$ cat src/rtl/spi_listener.sv
// spi_listener: packs three SPI bytes (MSB first) into a 24-bit word and pulses an interrupt.
// Define SPI_LISTENER_TIMEOUT_EN to enable the inter-byte timeout that discards partial frames.
module spi_listener #(
  parameter int unsigned TIMEOUT = 100
) (
  input  logic        clk,
  input  logic        rst,
  input  logic        spi_slave_data_valid,
  input  logic [7:0]  spi_slave_byte,
  output logic [23:0] spi_data,
  output logic        spi_listener_interrupt,
  output logic [15:0] timeout_cnt
);

  typedef enum logic [1:0] {
    IDLE = 2'd0,
    GOT1 = 2'd1,
    GOT2 = 2'd2
  } state_t;

  localparam logic [15:0] TO_LAST = 16'(TIMEOUT - 1);

  state_t      state_q, state_d;
  logic [7:0]  b0_q, b0_d;
  logic [7:0]  b1_q, b1_d;
  logic [23:0] data_q, data_d;
  logic        irq_q, irq_d;
  logic [15:0] cnt_q, cnt_d;
  logic        expired_s;

`ifdef SPI_LISTENER_TIMEOUT_EN
  assign expired_s = (cnt_q == TO_LAST);
`else
  logic unused_timeout_s;
  assign unused_timeout_s = ^TO_LAST;
  assign expired_s        = 1'b0;
`endif

  always_ff @(posedge clk or posedge rst) begin
    if (rst) begin
      state_q <= IDLE;
      b0_q    <= 8'd0;
      b1_q    <= 8'd0;
      data_q  <= 24'd0;
      irq_q   <= 1'b0;
      cnt_q   <= 16'd0;
    end else begin
      state_q <= state_d;
      b0_q    <= b0_d;
      b1_q    <= b1_d;
      data_q  <= data_d;
      irq_q   <= irq_d;
      cnt_q   <= cnt_d;
    end
  end

  always_comb begin
    state_d = state_q;
    b0_d    = b0_q;
    b1_d    = b1_q;
    data_d  = data_q;
    irq_d   = 1'b0;
    cnt_d   = cnt_q;

    case (state_q)
      IDLE: begin
        cnt_d = 16'd0;
        if (spi_slave_data_valid) begin
          b0_d    = spi_slave_byte;
          state_d = GOT1;
        end else begin
          state_d = IDLE;
        end
      end

      GOT1, GOT2: begin
        if (spi_slave_data_valid) begin
          // A strobe always wins over the timeout threshold.
          cnt_d = 16'd0;
          if (state_q == GOT1) begin
            b1_d    = spi_slave_byte;
            state_d = GOT2;
          end else begin
            data_d  = {b0_q, b1_q, spi_slave_byte};
            irq_d   = 1'b1;
            state_d = IDLE;
          end
        end else if (expired_s) begin
          cnt_d   = 16'd0;
          state_d = IDLE;
        end else begin
`ifdef SPI_LISTENER_TIMEOUT_EN
          cnt_d = cnt_q + 16'd1;
`else
          cnt_d = 16'd0;
`endif
        end
      end

      default: begin
        state_d = IDLE;
        cnt_d   = 16'd0;
      end
    endcase
  end

  assign spi_data               = data_q;
  assign spi_listener_interrupt = irq_q;
  assign timeout_cnt            = cnt_q;

endmodule

$ cat config.mk
export PLATFORM = asap7
export DESIGN_NAME = spi_listener
export DESIGN_NICKNAME = d
export VERILOG_FILES = /design/src/rtl/spi_listener.sv
export SDC_FILE = /design/constraint.sdc
export NUM_CORES = 1
export LEC_CHECK = 0
export BUFFER_PORTS_ARGS = -buffer_cell BUFx2_ASAP7_75t_R
export CAP_MARGIN = 15
export CORE_MARGIN = 0.5
export CORE_UTILIZATION = 45
export CORNER = TC
export CTS_BUF_LIST = BUFx8_ASAP7_75t_R
export CTS_CLUSTER_DIAMETER = 20
export DETAILED_ROUTE_END_ITERATION = 10
export HOLD_SLACK_MARGIN = 12.0
export PLACE_DENSITY = 0.72
export SLEW_MARGIN = 20
export SYNTH_ARGS = -nofsm -noshare
export SYNTH_HDL_FRONTEND = slang
export SYNTH_SLANG_ARGS = --single-unit
$ cat constraint.sdc
# times in ps, capacitances in fF
create_clock -name clk -period 210 [get_ports clk]
set_clock_uncertainty 20 [all_clocks]
set_input_delay 52.5 -clock clk [delete_from_list [all_inputs] [get_ports clk]]
set_output_delay 52.5 -clock clk [all_outputs]
set_load 1 [all_outputs]
-- Yosys cells after proc, flatten, opt, wreduce, memory -nomap -nowiden
Index checks and enable logic that the tools add are counted.
- output and inout bits: 41
- bits in registers: 43
- logic and storage cells: 21
- input bits: 11
- bitwise logic cells: 1
- reductions and logical operators: 5
- multiplexer cells: 7
- equal/unequal tests: 3
- operators by type and width (kind ; count):
    AND reduction 3 bit ; 2
    two-way mux 1 bit ; 4
    two-way mux 2 bit ; 2
    case mux 2 bit (2 select lines) ; 1
    equality test 2 x 1 -> 1 bit, second input constant ; 1
    equality test 2 bit, second input constant ; 1
    zero test 2 bit ; 1
    != test 2 bit, second input constant ; 1
    AND reduction 2 bit ; 1
    OR reduction 2 bit ; 1
    inverter 1 bit ; 1

-- Longest topological paths before layout
Gate-level depths: netlist of the first run.
- depth in word-level cells: 4
- mapped depth: 5
- mapped depth without buffers: 3

-- Least setup slack after synthesis of the first run
Ideal clock, no wire load.
- kind: flip-flop to flip-flop
- from: register state_q[1]
- to: register state_q[1]
- clock period less this slack: 224.8 ps
- stages on the path, launching flop included: 5
- data arrival time: 179.0 ps
- required time: 164.3 ps
- setup slack: -14.8 ps
- cell sequence: DFFASRHQNx1 > BUFx3 > BUFx2 > OR3x1 > OAI21x1
- word-level cells in the longest chain between the ends: 4
- elaborated cells on any way between the ends: 8
- those cells by class: eq/ne (3); mux (3); reduce/logical (2)
- ends and longest elaborated chain (element ; line ; source):
    start: declaration ; 23 ; state_t state_q, state_d;
    start signal: assignment ; 48 ; state_q <= state_d;
    equality test 2 x 1 -> 1 bit ; 65, 80 ;
    two-way mux 2 bit ; 80 ; if (state_q == GOT1) begin
    two-way mux 2 bit ; 77 ; if (spi_slave_data_valid) begin
    case mux 2 bit (2 select lines) ; 65 ; case (state_q)
Parallel ways exist; a longest one is shown, timed or not. The select of a mux whose other input is x is not followed.
A chain may end at the register's enable or synchronous reset.

-- Final worst setup path of the first run
- from: register data_q[23], in the netlist spi_data[23]
- to: output port spi_data[23]
- RTL lines (element ; line ; source):
    start: declaration ; 26 ; logic [23:0] data_q, data_d;
    start signal: assignment ; 51 ; data_q <= data_d;
    end: declaration ; 10 ; output logic [23:0] spi_data,
No word-level cell between the ends.

==> results summary, run 1 <==
The final worst-path cycle share came out at 102%. The startpoint identified for the worst register-to-register timing path is state_q[0]. Final hold analysis gives a worst-case slack of about 12 ps. The M3 usage in global routing is approximately 16%.

The estimated wirelength of the detail-placed design came out at ~340 um. For this run, the leading register cell type out of synthesis is DFFASRHQNx1. By area the synthesized netlist is led by DFFASRHQNx1 (56%), OA21x2 (14%), OR3x1 (7.5%). The routed design has 495 um of wire. In this run the worst setup path begins at spi_data[23].

After the flow finishes, the layout carries non-filler instances totaling 364. The setup path with the least slack is of type register to output port. The first-pass iteration count of the detailed router is 3.

The endpoint identified for the worst register-to-register timing path is spi_data[7]. Setup slack on the worst reg-to-reg path comes out at -4 ps. Setup repair after global routing could not meet its margin everywhere.

The run finished, with violations left. In this run the worst setup path terminates at spi_data[23]. The clock root buffer master is BUFx8. The count of maximum capacitance violations came out at 0. The final number of hold-violating endpoints is 0. STA classifies the critical path endpoint as an output port.

In this run the horizontal extent of the chip is a little over 9 um. The max-slew violation count is 0. The actual slew at the worst max-slew pin is just under 80 ps.

The post-detailed-route wirelength per cell came out at around 1.4 um. The y dimension of the die came out at between 9 and 10 um. The maximum clock frequency is around 4.7 GHz. The synthesized flop and latch total is 43. The final reports fail on negative setup slack. The final critical-path required period is 214 ps. The post-synthesis instance total is a little under 200.

The largest total area in the synthesized netlist belongs to DFFASRHQNx1. The min-delay analysis places its worst path in the category primary input to register. The count of final setup violators came out at 41. The clock tree from TritonCTS is done. The number of global-route vias before repair is around 1900.

The startpoint type of the worst setup path is a register. The global-route wire length before repair is 819 um. The average size of a mapped cell is around 0.15 um2. Entering global routing, the biggest net connects 44 pins. Sorting the synthesized cells by how often they occur yields DFFASRHQNx1 (43), OA21x2 (40), INVx1 (35). The final core utilization is between 60 and 70%. The leakage component of the power is roughly 28 nW. The global routing usage on M4 is approximately 2.3%. The sum of routed wire segments on M2 is around 180 um. The longest clock path from root to sink contains 2 buffers. The power density relative to cell area came out at around 32000 mW/mm2.

The layer with the highest usage is M2. Data on the critical path is required at its endpoint by about 140 ps. The aggregate global-route resource usage is under 10%. The routability congestion estimate from global placement came out at between 0.4 and 0.5. The initialized floorplan defines 29 standard-cell rows. The number of warnings printed during yosys synthesis came out at 1. The count of nets left with antenna violations once routing finished came out at 0. The remaining global-route overflow came out at 0.

The routed design uses around 44 um of M4 wire. The TritonCTS sink count came out at 43. Power comes to 0.00126 W. The depth of the worst register-to-register path is 4.

The signal arrival time at the worst endpoint came out at 141 ps. Across all layers, the routed design uses about 2000 vias. The core box area is roughly 63 um2. From synthesis to final layout, the design area changed by 33.5%. The starting density of the core is 46.9%. The H-tree level count is 2.

The final-layout fill cell count came out at about 340. The full die area came out at 82.4 um2. The headroom to the max-slew limit came out at around three quarters.

After the first detailed-routing iteration, the DRC count stood at 36. The proportion of synthesized chip area in sequential cells is 55.5%. The netlist area before placement is ~30 um2. The insertion delay of the later-clocked pin in the worst-skew pair came out at approximately 48 ps. The number of placed cells counting well taps came out at between 300 and 400. In the post-synthesis netlist, the cell with the most instances is DFFASRHQNx1. The number of top-level design ports came out at 52.

VDD sags by at most 8500 uV. The share of synthesized registers carrying an async set or reset is 100%. The share of post-route cells with drive strength above 1 came out at 41.8%. Buffers placed on the I/O ports in this run total 35. The count of distinct cell types in the synthesized netlist is 18.

The biggest fanout along the worst timing path is 2. The fraction of synthesized cell area taken by the top area cell type is 55.5%. The worst path setup slack after routing is -3.79 ps.

The post-detailed-route via-to-cell ratio came out at about 5.5. The number of antenna diodes came out at 0. The final routed DRC violation total came out at 0.

The number of buffers inserted during clock tree synthesis came out at 5. The clock slew seen by the registers of the worst setup and hold paths came out at between 15 and 20 ps. The M3 layer wire length in the routed design is 249 um. The net total in the final layout is 316. Global routing consumed, on the M2 layer, 18.5% of the routing resources.
cells by family (layout without fill, tap and decap cells):
family                 count (synthesis)  in the layout  share of synthesized area, %
AO/OA/AOI/OAI                         49             49                          17.5
XOR/XNOR                               1              1                         0.546
buffers and inverters                 61            113                          13.0
flip-flops                            43             43                          55.5
other                                  2             59                         0.298
AND/OR/NAND/NOR                       39             41                          13.1
layer usage:
metal,vias up,part of all wire (%)
M1,758,-
M2,1083,37
M3,126,50
M4,31,8.9
M5,0,3.6
M6,0,0
M7,-,0
flip-flops by register name, summed over array words and instances, names as in the netlist:
register / cells
state_q: 2
b0_q: 8
b1_q: 8
spi_listener_interrupt: 1
spi_data: 24
report_power, final:
group	switching (W)	internal [W]
Combinational	0.000260	0.000345
Sequential	0.0000582	0.000426
Clock	0.0000857	0.0000874
timing repair:
action                                 4_1_cts  5_1_grt
setup endpoints to repair                   39       56
pin swaps                                    4       10
gates cloned                                 1        3
endpoints found under the hold margin       29        0
resized for setup                           25        5
hold buffers                                 8        0
setup buffers                                8        7
cells in the final DEF, fill, tap and decap left out:
cell type / n
INVx2: 1
XNOR2x2: 1
BUFx2: 20
INVx3: 2
NAND2x2: 3
NAND2x1: 8
AND2x2: 1
DFFASRHQNx1: 43
INVx4: 1
OR3x1: 25
TIELOx1: 16
NOR2x2: 2
BUFx8: 5
OAI21x1: 1
TIEHIx1: 43
BUFx3: 40
BUFx4f: 1
NAND3x2: 2
INVx1: 34
OA21x2: 40
AOI21x1: 8
BUFx6f: 9
metrics by stage:
step	TNS, ps	instance area, um2	worst slack (ps)
3_5_place_dp	-95.1	35.1	-12.4
3_3_place_gp	-63.0	35.1	-8.31
6_report	-69.8	39.2	-3.79
4_1_cts	-38.1	38.1	-3.17
5_1_grt	-289	39.2	-8.91
2_1_floorplan	-7.79	32.0	-0.771
layout make-up:
cell class                 count  area, um2  area share [%]
multi-input combinational     91       9.58            24.4
timing repair buffer          70       6.39            16.3
tie                           59       2.58            6.58
clock buffer                   5      0.875            2.23
sequential                    43       16.3            41.6
clock inverter                 3      0.233           0.595
tap                           58       1.69            4.32
inverter                      35       1.55            3.94
critical path, cell delays in order (launching register included):
cell	delay (ps)
DFFASRHQNx1	62
INVx1	13
BUFx3	18
worst min path at each step:
stage,from,endpoint,slack (ps),depth (start not counted)
global placement,b0_q[3],spi_data[19],40,1
floorplan,b0_q[0],spi_data[16],38,1
finish,spi_slave_byte[4],b0_q[4],12,2
global route,spi_slave_byte[4],b0_q[4],12,2
detailed placement,b0_q[6],spi_data[22],41,1
CTS,spi_slave_byte[4],b0_q[4],12,2
Note: power is estimated with default switching activity, not from simulation.
==> run 2, diff against run 1 <==
CORE_ASPECT_RATIO = 0.6   (was unset)
MAX_ROUTING_LAYER = M5   (was unset)
==> results summary, run 2 (same netlist as run 1, synthesis figures left out) <==
The flow ran to the end, but the final reports show violations. The final reports fail on negative setup slack. The final worst-path cycle share came to 102% (+0.42 points).

The maximum count of clock buffers along a single path came out at 2 (unchanged). The flip-flop count of the largest register after layout is 24 (unchanged). The required time at the endpoint of the critical path was 138 ps (about the same). The die span in x came out at 11.4 um (+26%). The critical path goes through INVx1, BUFx3.

The routability congestion estimate from global placement came out at 0.550 (+12%). The power dissipated by switching net loads came out at 0.000415 W (+2.8%). The leakage component of the power was 28.8 nW (+4.5%). The number of rows in the core area is 23 (-21%). The count of maximum capacitance violations is 0 (unchanged).

The clock slew seen by the registers of the worst setup and hold paths is 17 ps (about the same). The startpoint of the worst register-to-register path is state_q[0]. On the critical path, the stage with the largest delay is an instance of DFFASRHQNx1.

The internal power component is 0.000898 W (+4.6%). The relative area change from synthesis to final layout came out at 35.5%. The power density relative to cell area is 33000 mW/mm2 (+2.6%). The full die area is 82.9 um2 (+0.67%).

The worst stage delay on the critical path came out at 63 ps (about the same). The post-detailed-route wirelength per cell is 1.48 um (+8.9%). The starting density of the core is 45.6% (-1.3 points). The clock root buffer master is BUFx8. The final routed DRC violation total came to 0 (unchanged). Setup repair after global routing could not meet its margin everywhere. The maximum vdd drop came out at 16100 uV (+90%). The max-slew violation count came out at 0 (unchanged). The worst setup path is of the register to output port kind. The post-layout total power came to 0.00131 W (+4.1%). The worst setup path is launched from a register. The maximum clock frequency is 4.66 GHz (-0.41%). The share of post-route cells with drive strength above 1 is 43.4% (+1.5 points). The core box area is 64.4 um2 (+2.9%). The final number of hold-violating endpoints was 0 (unchanged). The biggest fanout along the worst timing path is 2 (unchanged). Among cell families on the critical path, the largest total delay comes from flip-flops. The aggregate routed wire length is 536 um (+8.3%).

The headroom to the max-slew limit is 74.0% (-1.4 points). The H-tree level count came out at 2 (unchanged). The power share of the clock group is 12.9% (-0.8 points). The remaining global-route overflow came out at 0 (unchanged). The TritonCTS sink count is 43 (unchanged). The first-pass iteration count of the detailed router was 2 (-1).

The number of buffers inserted during clock tree synthesis came out at 5 (unchanged). The combined buffer and inverter count along the critical path is 2 (unchanged). The reg2reg setup slack was -0.5 ps (+3 ps). The final antenna-violating net count is 0 (unchanged). The count of final setup violators came out at 24 (-41%).

The signal arrival time at the worst endpoint was 142 ps (about the same). The net total in the final layout came to 326 (+3.2%). The number of top-level design ports is 52 (unchanged). The number of global-route vias before repair came out at 1835 (-3.2%). The sequential cell fraction of total power is 36.9% (-1.5 points).

The actual slew at the worst max-slew pin is 83.3 ps (+4.51 ps). The switching power as a share of total power is 31.6% (-0.38 points). The path with the worst hold slack has its endpoint at b0_q[3]. The depth of the worst register-to-register path came to 4 (unchanged). The startpoint identified for the worst hold timing path is spi_slave_byte[3]. The insertion delay of the later-clocked pin in the worst-skew pair came out at 48 ps (about the same). The endpoint class of the critical path is an output port. The number of antenna diodes came out at 0 (unchanged). The part of the total power dissipated in combinational logic came out at 50.3% (+2.4 points).

The capturing point of the worst reg2reg path is spi_data[0]. The final core utilization was 61.8% (-0.88 points). The largest net degree at the start of global routing is 44 (unchanged). The min-delay analysis places its worst path in the category primary input to register. The worst path setup slack after routing came out at -4.68 ps (-0.890 ps).

TritonCTS built the clock tree. The count of buffers from port buffering is 35 (unchanged). The estimated wirelength of the detail-placed design came to 356 um (+5.7%). The total number of vias came out at 2081 (+4.2%). The final critical-path required period is 215 ps (+0.890 ps). The library cell used most frequently in the layout, excluding fill and tap cells, is BUFx3. The hold-critical path depth came out at 2 (unchanged). The global-route wire length before repair is 847 um (+3.4%). The top cell types in the final layout, fill and taps aside, are BUFx3 (54), DFFASRHQNx1 (43), TIEHIx1 (43). The number of design-rule violations left by the first detailed-router iteration was 43 (+19%). The y dimension of the die came out at 7.26 um (-20%). The aggregate global-route resource usage is 10.5% (+2.6 points).

The post-detailed-route via-to-cell ratio came out at 5.75 (+4.7%).
==> run 2: cell types whose count changed in the layout (fill, tap and decap cells not counted), sizes merged <==
cell / before / now
BUF: 75 / 85
==> run 2: layout make-up <==
class	count	area (um2)
Inverter	35	1.55
Tie cell	59	2.58
Clock inverter	3	0.190
Clock buffer	5	0.875
Fill cell	349	24.6
Tap cell	46	1.34
Multi-Input combinational cell	91	9.58
Timing Repair Buffer	80	7.35
Sequential cell	43	16.3
==> run 2: what timing repair did <==
| item | 4_1_cts | 5_1_grt |
|---|---|---|
| setup endpoints to repair | 37 | 53 |
| cloned | 1 | 2 |
| setup buffers | 19 | 10 |
| hold endpoints to repair | 16 | 1 |
| gates resized for setup | 28 | 4 |
| hold buffers | 4 | 1 |
| pin swaps | 1 | 17 |
==> run 2: worst max-delay path by stage <==
stage                       startpoint           end  slack (ps)  cells after the start
after floorplan             state_q[0]   spi_data[0]        -0.8                      5
after global placement      state_q[0]       b0_q[3]         -15                      3
after detailed placement    state_q[0]       b0_q[0]         -18                      3
after CTS                 spi_data[23]  spi_data[23]          -5                      2
after global routing      spi_data[16]  spi_data[16]         -10                      2
final                     spi_data[23]  spi_data[23]          -5                      2
==> run 2: per-stage QoR <==
step	hold WS [ps]	std cells	setup slack, ps	cell area, um2	setup TNS, ps
after global placement	40.7	317	-15.3	34.7	-117
after CTS	12.1	349	-5.05	38.5	-37.7
after floorplan	38.2	252	-0.771	32.0	-7.79
after global routing	12.6	362	-10.3	39.8	-201
after detailed placement	40.2	317	-18.4	34.7	-138
final	11.5	362	-4.68	39.8	-43.6
==> run 2: worst register-to-register path, delay by kind of cell (launching register included) <==
kind | cells | stage delay [ps]
buffers and inverters | 1 | 28
and+or+nand+nor | 2 | 52
DFF | 1 | 73
AOI/OAI and AO/OA | 1 | 21
==> run 2: metal layers <==
metal | share of wire, % | up-vias | GRT usage [%] | wire length [um]
M7 | 0 | - | - | 0
M3 | 43 | 133 | 14.3 | 232
M2 | 43 | 1136 | 20.4 | 231
M6 | 0 | 0 | - | 0
M5 | 3.2 | 0 | 2.15 | 17
M4 | 10 | 34 | 2.84 | 54
M1 | - | 778 | - | -
==> run 2: power groups by stage <==
stage          Clock [W]  Combinational (W)  Sequential, W
6_report        0.000169           0.000660       0.000484
5_1_grt         0.000178           0.000689       0.000490
2_1_floorplan          0           0.000395       0.000484
4_1_cts         0.000171           0.000611       0.000485
3_5_place_dp           0           0.000492       0.000490
3_3_place_gp           0           0.000488       0.000490
==> run 3, diff against run 2 <==
ABC_AREA = 1   (was unset)
ABC_CLOCK_PERIOD_IN_PS = 210   (was unset)
CORE_UTILIZATION = 52   (was 45)
PLACE_DENSITY = 0.8   (was 0.72)
==> results summary, run 3 <==
The total negative slack is -36.8 ps (+6.76 ps). The worst hold slack across all endpoints came out at 15.9 ps (+4.41 ps). The routability congestion estimate from global placement is 0.655 (+19%). The worst path setup slack after routing is -6.17 ps (-1.49 ps). The number of buffers inserted during clock tree synthesis is 5 (unchanged). The core box area came out at 65.4 um2 (+1.6%). By count the netlist is led by OAI21x1 (57), INVx1 (50), DFFASRHQNx1 (43). On the critical path the largest part of the delay comes from flip-flops. The final-layout fill cell count came out at 342 (-2.0%). The total number of vias is 2379 (+14%). The area occupied by multi-input gates came out at 13.7 um2 (+43%).

The number of rows in the core area came to 23 (unchanged). Of all cell types, the one taking the most synthesized area is DFFASRHQNx1. Leaving out fill and tap cells, the most frequent cells in the layout are BUFx3 (66), OAI21x1 (57), DFFASRHQNx1 (43), TIEHIx1 (43), INVx1 (42). The estimated wirelength of the detail-placed design is 464 um (+30%). The number of global-route vias before repair came out at 2237 (+22%). The die span in x came to 11.6 um (+1.7%). The fraction of synthesized cell area taken by the top area cell type came to 46.3% (-9.2 points). The y dimension of the die is 7.37 um (+1.6%). The post-synthesis instance total came out at 239 (+23%). The aggregate global-route resource usage came out at 12.4% (+1.9 points). The full die area came out at 85.7 um2 (+3.3%).

By area, the combinational part of the netlist is dominated by simple AND/OR/NAND/NOR gates. The leakage component of the power came out at 33.2 nW (+15%). The final worst-path cycle share came out at 103% (+0.71 points).

The H-tree level count came to 2 (unchanged). The remaining global-route overflow is 0 (unchanged). The insertion delay of the later-clocked pin in the worst-skew pair was 48 ps (about the same). The maximum vdd drop came out at 19500 uV (+21%). The final number of hold-violating endpoints is 0 (unchanged).

The first-pass iteration count of the detailed router is 3 (+1). The starting density of the core was 53.8% (+8.2 points). The maximum count of clock buffers along a single path is 2 (unchanged). The sequential cell area is 16.3 um2 (unchanged).

The biggest fanout along the worst timing path is 2 (unchanged). The predominant post-synthesis flop cell is DFFASRHQNx1. The max-slew violation count was 0 (unchanged). The largest net degree at the start of global routing is 18 (-59%). In this run the critical register-to-register path is launched from state_q[1]. The share of post-route cells with drive strength above 1 came out at 33.2% (-10 points). TritonCTS built the clock tree.

The relative area change from synthesis to final layout came out at 34.3%. The worst setup path is launched from a register. The XOR/XNOR share of the synthesized area was 0% (-0.55 points). Among all stages on the critical path, the largest delay is contributed by DFFASRHQNx1. The count of distinct cell types in the synthesized netlist was 20 (+2). The most common cell in the synthesized netlist is OAI21x1. The root buffer cell chosen for the clock tree is BUFx8.

The post-layout instance area is 47.3 um2 (+19%). The flow ran to the end, but the final reports show violations. The simple-gate area share of the yosys netlist came to 19.7% (+6.6 points). The maximum clock frequency came out at 4.63 GHz (-0.69%). The number of antenna diodes is 0 (unchanged). The number of placed cells counting well taps came out at 373 (+18%). The global-route wire length before repair was 1.01 mm (+19%). The worst hold path belongs to the class primary input to async pin. By startpoint and endpoint, the worst setup path is classified as register to output port. The power density relative to cell area is 28600 mW/mm2 (-13%).

The endpoint class of the critical path is an output port. The aggregate routed wire length is 620 um (+16%). The final critical-path required period is 216 ps (+1.49 ps). The final core utilization came out at 72.3% (+11 points). The post-detailed-route via-to-cell ratio is 5.60 (-2.6%). The area share of fa/ha/maj cells after synthesis came out at 0% (unchanged).

The netlist area before placement is 35.2 um2 (+20%). The signal arrival time at the worst endpoint came out at 144 ps (about the same). The worst stage delay on the critical path came out at 62 ps (about the same). The headroom to the max-slew limit came out at 75.2% (+1.3 points). The net total in the final layout was 389 (+19%).

The signal on the critical path passes through INVx2, BUFx3. By area the synthesized netlist is led by DFFASRHQNx1 (46%), OAI21x1 (19%), NAND3x1 (11%). The synthesized flop and latch total is 43 (unchanged).

The TritonCTS sink count came to 43 (unchanged). The final routed DRC violation total came out at 0 (unchanged). The count of buffers from port buffering came out at 35 (unchanged). The number of warnings printed during yosys synthesis is 1 (unchanged). The final antenna-violating net count is 0 (unchanged).

The placed instance area is 41.7 um2 (+20%). The library cell used most frequently in the layout, excluding fill and tap cells, is BUFx3. The combined buffer and inverter count along the critical path came out at 2 (unchanged). The required time at the endpoint of the critical path came to 138 ps (about the same).

The post-detailed-route wirelength per cell is 1.46 um (-1.5%). The clock slew seen by the registers of the worst setup and hold paths is 17 ps (about the same). The average size of a mapped cell is 0.147 um2 (-2.2%). The worst setup path startpoint is spi_data[9]. The area fraction in compound gates after synthesis is 18.9% (+1.4 points). The checks that failed: negative setup slack. The number of top-level design ports was 52 (unchanged). The proportion of synthesized chip area in sequential cells is 46.3% (-9.2 points). The share of synthesized registers carrying an async set or reset came out at 100% (unchanged). Setup repair after global routing could not meet its margin everywhere.

The count of maximum capacitance violations is 0 (unchanged). The actual slew at the worst max-slew pin came to 79.3 ps (-4.05 ps). The flip-flop count of the largest register after layout is 24 (unchanged). The count of final setup violators is 20 (-17%). The number of design-rule violations left by the first detailed-router iteration came to 25 (-42%). The final cell count without fillers came to 425 (+17%).
run 3: cell types whose count changed after synthesis, moves of 8 or more:
cell,change
INVx1,+15
OR3x1,-24
AOI21x1,-8
OA21x2,-40
NAND2x1,+17
OAI21x1,+56
NAND3x1,+24
run 3: metrics by stage:
step                      total power [W]  setup slack, ps
after floorplan                  0.000873            -19.9
after global placement            0.00101            -10.3
after detailed placement          0.00102            -11.5
after CTS                         0.00131            -8.18
after global routing              0.00140            -10.0
final                             0.00135            -6.17
run 3: logic make-up after synthesis:
kind of cell           after synthesis
buffers and inverters               81
other                                2
and+or+nand+nor                     56
AOI/OAI and AO/OA                   57
DFF                                 43
run 3: final timing paths:
kind	endpoint	slack [ps]	cells after the start
worst max-delay path	spi_data[9]	-6	2
worst min-delay path	spi_data[14]	16	3
worst max register to register	b1_q[7]	2	5
worst min register to register	b1_q[2]	48	3
max in group asynchronous	state_q[1]	91	4
min in group clk	spi_data[2]	25	4
run 3: timing repair:
item,in CTS,in global routing
hold endpoints to repair,28,0
setup endpoints to repair,57,42
gates resized for setup,29,7
gates cloned,0,2
pin swaps,0,1
hold buffers,9,0
setup buffers,24,9
run 3: area by class of cell:
class | instances | area share, %
Clock buffer | 6 | 2.22
Clock inverter | 2 | 0.278
Inverter | 54 | 5.49
Multi-Input combinational cell | 114 | 28.9
Sequential cell | 43 | 34.5
Tap cell | 46 | 2.84
Tie cell | 59 | 5.46
Timing Repair Buffer | 101 | 20.3
run 3: worst register-to-register path, stage delays in order (launching register included):
cell and delay (ps):
DFFASRHQNx1 67, BUFx3 26, NAND2x2 14, INVx3 18
NAND2x2 25, OAI21x1 21
run 3: layer usage:
layer / wire length, um / global-route usage, % / vias to the layer above
M7: 0 / - / -
M6: 0 / - / 0
M5: 16 / 2.43 / 0
M4: 53 / 3.03 / 34
M3: 303 / 18.2 / 120
M2: 247 / 23.3 / 1290
M1: - / - / 935
run 3: power breakdown:
part	switching, W	internal (W)
Sequential	0.0000359	0.000377
Combinational	0.000404	0.000353
Clock	0.0000835	0.000100
Total	0.000523	0.000830
